File: src/rtl/alu_cmd_sequencer.sv
// Requester-side driver for a combinational ALU: queues commands, issues them one at a
// time, waits for the ALU to settle, and returns result/carry with the command's tag.
module alu_cmd_sequencer #(
    parameter int WIDTH   = 16,
    parameter int SHW     = 5,
    parameter int DEPTH   = 4,
    parameter int ALU_LAT = 0,
    parameter int MAX_OP  = 10
) (
    input  logic             clk,
    input  logic             rst,
    input  logic             cmd_valid,
    output logic             cmd_ready,
    input  logic [3:0]       cmd_opcode,
    input  logic [WIDTH-1:0] cmd_a,
    input  logic [WIDTH-1:0] cmd_b,
    input  logic [SHW-1:0]   cmd_shift,
    input  logic [3:0]       cmd_tag,
    output logic [3:0]       alu_opcode,
    output logic [WIDTH-1:0] alu_input1,
    output logic [WIDTH-1:0] alu_input2,
    output logic [SHW-1:0]   alu_shift,
    input  logic [WIDTH-1:0] alu_result,
    input  logic             alu_carry,
    output logic             rsp_valid,
    input  logic             rsp_ready,
    output logic [WIDTH-1:0] rsp_result,
    output logic             rsp_carry,
    output logic [3:0]       rsp_tag,
    output logic             rsp_illegal,
    output logic             busy,
    output logic [15:0]      issued_count
);

    localparam int AW = $clog2(DEPTH);
    localparam int EW = 4 + WIDTH + WIDTH + SHW + 4;

    localparam logic [1:0] S_IDLE  = 2'd0;
    localparam logic [1:0] S_DRIVE = 2'd1;
    localparam logic [1:0] S_RESP  = 2'd2;

    localparam logic [3:0] MAX_OP4   = 4'(MAX_OP);
    localparam logic [2:0] LAST_WAIT = 3'(ALU_LAT);

    logic [EW-1:0]    mem [DEPTH];
    logic [AW:0]      wr_ptr;
    logic [AW:0]      rd_ptr;
    logic             empty;
    logic             full;
    logic             push;
    logic             pop;

    logic [1:0]       state;
    logic [2:0]       wait_cnt;

    logic [3:0]       head_op;
    logic [WIDTH-1:0] head_a;
    logic [WIDTH-1:0] head_b;
    logic [SHW-1:0]   head_shift;
    logic [3:0]       head_tag;
    logic             head_illegal;

    // Extra pointer bit distinguishes full from empty when the index bits match.
    assign empty = (wr_ptr == rd_ptr);
    assign full  = (wr_ptr[AW] != rd_ptr[AW]) && (wr_ptr[AW-1:0] == rd_ptr[AW-1:0]);

    assign cmd_ready = !full;
    assign push      = cmd_valid && !full;
    assign pop       = (state == S_IDLE) && !empty;
    assign busy      = (state != S_IDLE) || !empty;

    assign {head_op, head_a, head_b, head_shift, head_tag} = mem[rd_ptr[AW-1:0]];
    assign head_illegal = (head_op > MAX_OP4);

    always_ff @(posedge clk) begin
        if (push) begin
            mem[wr_ptr[AW-1:0]] <= {cmd_opcode, cmd_a, cmd_b, cmd_shift, cmd_tag};
        end
    end

    always_ff @(posedge clk) begin
        if (rst) begin
            wr_ptr <= '0;
            rd_ptr <= '0;
        end else begin
            if (push) begin
                wr_ptr <= wr_ptr + 1'b1;
            end
            if (pop) begin
                rd_ptr <= rd_ptr + 1'b1;
            end
        end
    end

    // Illegal opcodes bypass the ALU entirely and leave its operand registers untouched.
    always_ff @(posedge clk) begin
        if (rst) begin
            state        <= S_IDLE;
            wait_cnt     <= '0;
            alu_opcode   <= '0;
            alu_input1   <= '0;
            alu_input2   <= '0;
            alu_shift    <= '0;
            rsp_valid    <= 1'b0;
            rsp_result   <= '0;
            rsp_carry    <= 1'b0;
            rsp_tag      <= '0;
            rsp_illegal  <= 1'b0;
            issued_count <= '0;
        end else begin
            case (state)
                S_IDLE: begin
                    if (pop) begin
                        rsp_tag <= head_tag;
                        if (head_illegal) begin
                            rsp_result  <= '0;
                            rsp_carry   <= 1'b0;
                            rsp_illegal <= 1'b1;
                            rsp_valid   <= 1'b1;
                            state       <= S_RESP;
                        end else begin
                            alu_opcode   <= head_op;
                            alu_input1   <= head_a;
                            alu_input2   <= head_b;
                            alu_shift    <= head_shift;
                            issued_count <= issued_count + 16'd1;
                            wait_cnt     <= '0;
                            state        <= S_DRIVE;
                        end
                    end
                end
                S_DRIVE: begin
                    if (wait_cnt == LAST_WAIT) begin
                        rsp_result  <= alu_result;
                        rsp_carry   <= alu_carry;
                        rsp_illegal <= 1'b0;
                        rsp_valid   <= 1'b1;
                        state       <= S_RESP;
                    end else begin
                        wait_cnt <= wait_cnt + 3'd1;
                    end
                end
                S_RESP: begin
                    if (rsp_ready) begin
                        rsp_valid <= 1'b0;
                        state     <= S_IDLE;
                    end
                end
                default: begin
                    state <= S_IDLE;
                end
            endcase
        end
    end

endmodule

File: config.mk
export PLATFORM = asap7
export DESIGN_NAME = alu_cmd_sequencer
export DESIGN_NICKNAME = d
export VERILOG_FILES = /design/src/rtl/alu_cmd_sequencer.sv
export SDC_FILE = /design/constraint.sdc
export NUM_CORES = 1
export LEC_CHECK = 0
export BUFFER_PORTS_ARGS = -buffer_cell BUFx2_ASAP7_75t_R
export CORE_MARGIN = 0.5
export CORE_UTILIZATION = 55
export CORNER = TC
export CTS_BUF_LIST = BUFx8_ASAP7_75t_R
export DETAILED_ROUTE_END_ITERATION = 10
export PLACE_DENSITY = 0.89
export SYNTH_ARGS = -nofsm -noshare
export SYNTH_HDL_FRONTEND = slang
export SYNTH_SLANG_ARGS = --single-unit
File: constraint.sdc
# times in ps, capacitances in fF
create_clock -name clk -period 320 [get_ports clk]
set_input_delay 0 -clock clk [delete_from_list [all_inputs] [get_ports clk]]
set_output_delay 0 -clock clk [all_outputs]
set_load 5 [all_outputs]
== Yosys cells after proc, flatten, opt, wreduce, memory -nomap -nowiden ==
Memory sizes are Yosys's and may differ from the RTL's. A register that Yosys moved wholly into a read port is not among the register bits.
Cells that the tools add are included.
Word-level totals
  flip-flop bits (word level): 91
  memory bits (writable): 180
  bits of input ports: 66
  output and inout port bits: 82
  logic and storage cells: 77
  memories: 1
Memories
  mem: depth 4, width 45, rd ports 1, clocked after memory_dff 1, wr ports 1, RTL line 45  | logic [EW-1:0] mem [DEPTH];
Operators by class
  $add $sub $neg: 4
  order comparisons: 1
  equal/unequal tests: 11
  mux-type cells: 28
  bitwise gates (word level): 1
  reduce and logical (&&, ||, !) cells: 17
Operator list (number)
  $mux W16: 3
  $pmux W16 S2: 1
  $add A16 B1 Y16 const B: 1
  $mux W2: 6
  $ne A2 B2 Y1 const B: 6
  $mux W1: 10
  $add A3 B1 Y3 const B: 3
  $mux W3: 3
  $reduce_and A4 Y1: 2
  $pmux W2 S3: 1
  $pmux W3 S2: 1
  $reduce_and A3 Y1: 2
  $reduce_and A5 Y1: 1
  $gt A4 B4 Y1 const B: 1
  $pmux W1 S2: 2
  $reduce_bool A2 Y1: 2
  $eq A3 B3 Y1: 1
  $logic_and A1 B1 Y1: 3
  $logic_not A3 Y1: 1
  $pmux W1 S3: 1
  $reduce_bool A3 Y1: 1
  $eq A2 B1 Y1 const B: 1
  $eq A2 B2 Y1: 1
  $eq A2 B2 Y1 const B: 1
  6 further kinds: 7

== Depth between registers and ports, before layout ==
  word-level depth: 6
  mapped depth: 9
  depth with buffers taken out: 6

== Worst setup path after synthesis ==
OpenSTA, ideal clock, no wires.
  path kind: flip-flop to flip-flop
  from: register (tool-made name)
  to: register rsp_result[11]
  setup time: 17.1 ps
  arrival time: 292.1 ps
  data required time: 302.9 ps
  slack: 10.9 ps
  stages on the path, launching flop included: 10
  buffers on the path: 3
  clock period less this slack: 309.1 ps
  cell sequence: DFFHQNx1 > BUFx6f > NAND2x1 > OA211x2 > AO21x2 > OA21x2 > BUFx6f > OAI21x1 > BUFx6f > AO21x2
RTL lines
  to (signal assigned): RTL line 134  | rsp_result <= alu_result;
  to (decl): RTL line 27  | output logic [WIDTH-1:0] rsp_result,

==> impl_metrics.env <==
export IMPL_grt_max_degree=77
export IMPL_violations="setup timing"
export IMPL_period_needed_ps=344
export IMPL_wl_um=3710
export IMPL_via_per_inst=7.03
export IMPL_syn_inst=1380
export IMPL_placed_cells=1603
export IMPL_crit_required_ps=398
export IMPL_cts_buffer_depth=3
export IMPL_vias=13629
export IMPL_die_h_um=18.9
export IMPL_crit_type="register to register"
export IMPL_peakVddDrop_mv=7.84
export IMPL_grt_pass1_vias=12810
export IMPL_dp_hpwl_um=2180
export IMPL_netlist_top_cells_area="DFFHQNx1, NOR2x1, AO21x1"
export IMPL_cts_tree="done"
export IMPL_grt_pass1_wl_um=6000
export IMPL_fin_cells=1939
export IMPL_reg2reg_depth=5
export IMPL_hold_violations=0
export IMPL_cts_buffers=31
export IMPL_num_antenna_cells=0
export IMPL_drive_gt1_share_pct=39.9
export IMPL_p_comb_share_pct=43.5
export IMPL_dr_pass1_iters=5
export IMPL_preCtsSetupSlack_ps=0.859
export IMPL_slew_viol_final=0
export IMPL_clock_fmax_ghz=2.91
export IMPL_hold_slack_ps=4.80
export IMPL_power_density_nw_per_um2=22000
export IMPL_p_leak_nw=187
export IMPL_maxCapViolCount=0
export IMPL_rsz0062_at_grt="true"
export IMPL_synth_top_area_share_pct=45.0
export IMPL_rows=66
export IMPL_syn_num_nets=1446
export IMPL_yosysWarnings=1
export IMPL_start_util_pct=55.5
export IMPL_syn_area_um2=177
export IMPL_switching_share_pct=33.9
export IMPL_nNetsFinal=1852
export IMPL_synth_cell_type_count=32
export IMPL_globalRouteOverflowTotal=0
export IMPL_intPower_w=0.00316
export IMPL_pwr_share_clk_pct=16.2
export IMPL_clk_pin_slew_ps=16
export IMPL_wl_per_cell_um=1.91
export IMPL_hp_class="input port to register"
export IMPL_outcome="finished, violations left"
export IMPL_final_setup_skew_ps=5.30
export IMPL_finalPower_w=0.00477
export IMPL_synth_area_per_cell_um2=0.128
export IMPL_area_delta_synth_final_pct=22.5
export IMPL_htreeDepth=1
export IMPL_worstMarginPinSlew_ps=202
export IMPL_hold_path_cell_count=5
export IMPL_fp_dieW_um=18.9
export IMPL_core_um2=319
export IMPL_cts_sinks=273
export IMPL_drtIter0Drc=442
export IMPL_insertion_delay_ps=84
export IMPL_slew_limit_headroom_pct=36.9
export IMPL_cts_root_buf="BUFx8"
export IMPL_setup_violations_final=22
export IMPL_ant_nets=0
export IMPL_fin_ws_ps=-23.8
export IMPL_boundaryPins=148
export IMPL_drc=0
export IMPL_gp_congestion=0.548
export IMPL_min_period_over_period_pct=107
export IMPL_seq_area_frac_synth_pct=45.0
export IMPL_worstHoldStart="cmd_valid"
export IMPL_p_sw_w=0.00162
export IMPL_path_max_fanout=76
export IMPL_synth_largest_area_cell="DFFHQNx1"
export IMPL_startpoint_type="register"
export IMPL_worstPathArrival_ps=422
export IMPL_ys_seq_elements=273
export IMPL_dieArea_um2=358
export IMPL_power_share_sequential_pct=40.3
export IMPL_critPathCaptureType="register"
export IMPL_track_usage_pct=12.3
export IMPL_port_buffers=147
[stage by stage]
stage,setup TNS [ps],util (%),instance area (um2)
after detailed placement,0,59.0,188
final,-194,68.0,217
after global routing,-246,68.0,217
after global placement,0,59.0,188
after CTS,0,67.8,216
after floorplan,0,-,177
[Yosys cell counts (all sizes together)]
master	n
OA31	1
INV	185
NOR2	205
DFFHQN	273
NAND2	92
AO31	8
OA21	7
AOI211	4
OR4	43
AND5	22
OA211	132
AOI21	4
OR3	21
OR5	4
OAI21	5
AND2	16
AO211	4
AO21	209
XNOR2	3
AND4	2
AOI22	1
XOR2	4
AND3	16
OR2	7
AO221	2
AO32	1
BUF	109
[cell families after synthesis]
kind of cell / count (synthesis) / share of synthesized area (%)
flops: 273 / 45.0
compound gates: 378 / 22.6
buf+inv: 294 / 9.79
simple gates: 428 / 22.0
xor+xnor: 7 / 0.635
[placed cells by master, fill, tap and decap left out, types with 2 or more instances in the layout]
cell type / count
AND2x2: 15
AND3x1: 16
AND4x1: 2
AND5x1: 22
AO211x2: 4
AO21x1: 198
AO21x2: 11
AO221x1: 2
AO31x2: 8
AOI211x1: 4
AOI21x1: 4
BUFx10: 2
BUFx2: 425
BUFx3: 34
BUFx6f: 19
BUFx8: 40
DFFHQNx1: 272
INVx1: 195
INVx2: 4
NAND2x1: 91
NOR2x1: 205
OA211x2: 132
OA21x2: 7
OAI21x1: 5
OR2x2: 7
OR3x1: 21
OR4x1: 43
OR5x1: 4
XNOR2x2: 3
XOR2x2: 4
[repair_timing]
item	CTS	global route
setup endpoints to repair	0	74
setup buffers	0	3
gates resized for setup	0	10
hold buffers	279	0
endpoints found under the hold margin	208	0
[flip-flops by register name (all words and copies together) (netlist names), 3 cells and up, named ones only]
| register | flops |
|---|---|
| alu_input2 | 16 |
| mem | 180 |
| wr_ptr | 3 |
| alu_opcode | 4 |
| rsp_result | 16 |
| alu_input1 | 16 |
| wait_cnt | 3 |
| alu_shift | 5 |
| issued_count | 16 |
| rsp_tag | 4 |
| rd_ptr | 3 |
[path summary, 6_finish.rpt]
| check | to | slack [ps] |
|---|---|---|
| max | alu_input2[13] | -24 |
| min | wr_ptr[0] | 5 |
| max reg2reg | alu_input2[13] | -24 |
| min reg2reg | alu_opcode[1] | 62 |
[per-layer routing]
layer	up-vias	wire length, um	global-route usage [%]
M5	0	79	1.93
M2	7216	1310	28.4
M4	105	426	2.62
M7	-	0	0
M1	5416	-	-
M6	0	0	0
M3	892	1890	26.8
[worst max-delay path, stage by stage, from the launching register on]
cell and delay, ps:
DFFHQNx3 74, BUFx6f 29, BUFx6f 30, OA211x2 71, OR4x1 40, OA211x2 37
[power by group through the flow]
| stage | registers (W) | logic, W | clock network [W] |
|---|---|---|---|
| CTS | 0.00192 | 0.00203 | 0.000774 |
| floorplan | 0.00193 | 0.00163 | 0 |
| global placement | 0.00195 | 0.00188 | 0 |
| global route | 0.00194 | 0.00216 | 0.000808 |
| detailed placement | 0.00195 | 0.00191 | 0 |
| finish | 0.00192 | 0.00208 | 0.000774 |
[layout make-up]
| class | count | area (um2) |
|---|---|---|
| flip-flops and latches | 273 | 79.6 |
| clock inverters | 14 | 0.642 |
| repair buffers | 482 | 37.4 |
| multi-input cells | 813 | 80.0 |
| fillers | 1338 | 102 |
| inverters | 185 | 8.12 |
| well taps | 132 | 3.85 |
| clock buffers | 40 | 7.00 |
(Power assumes the default switching activity.)
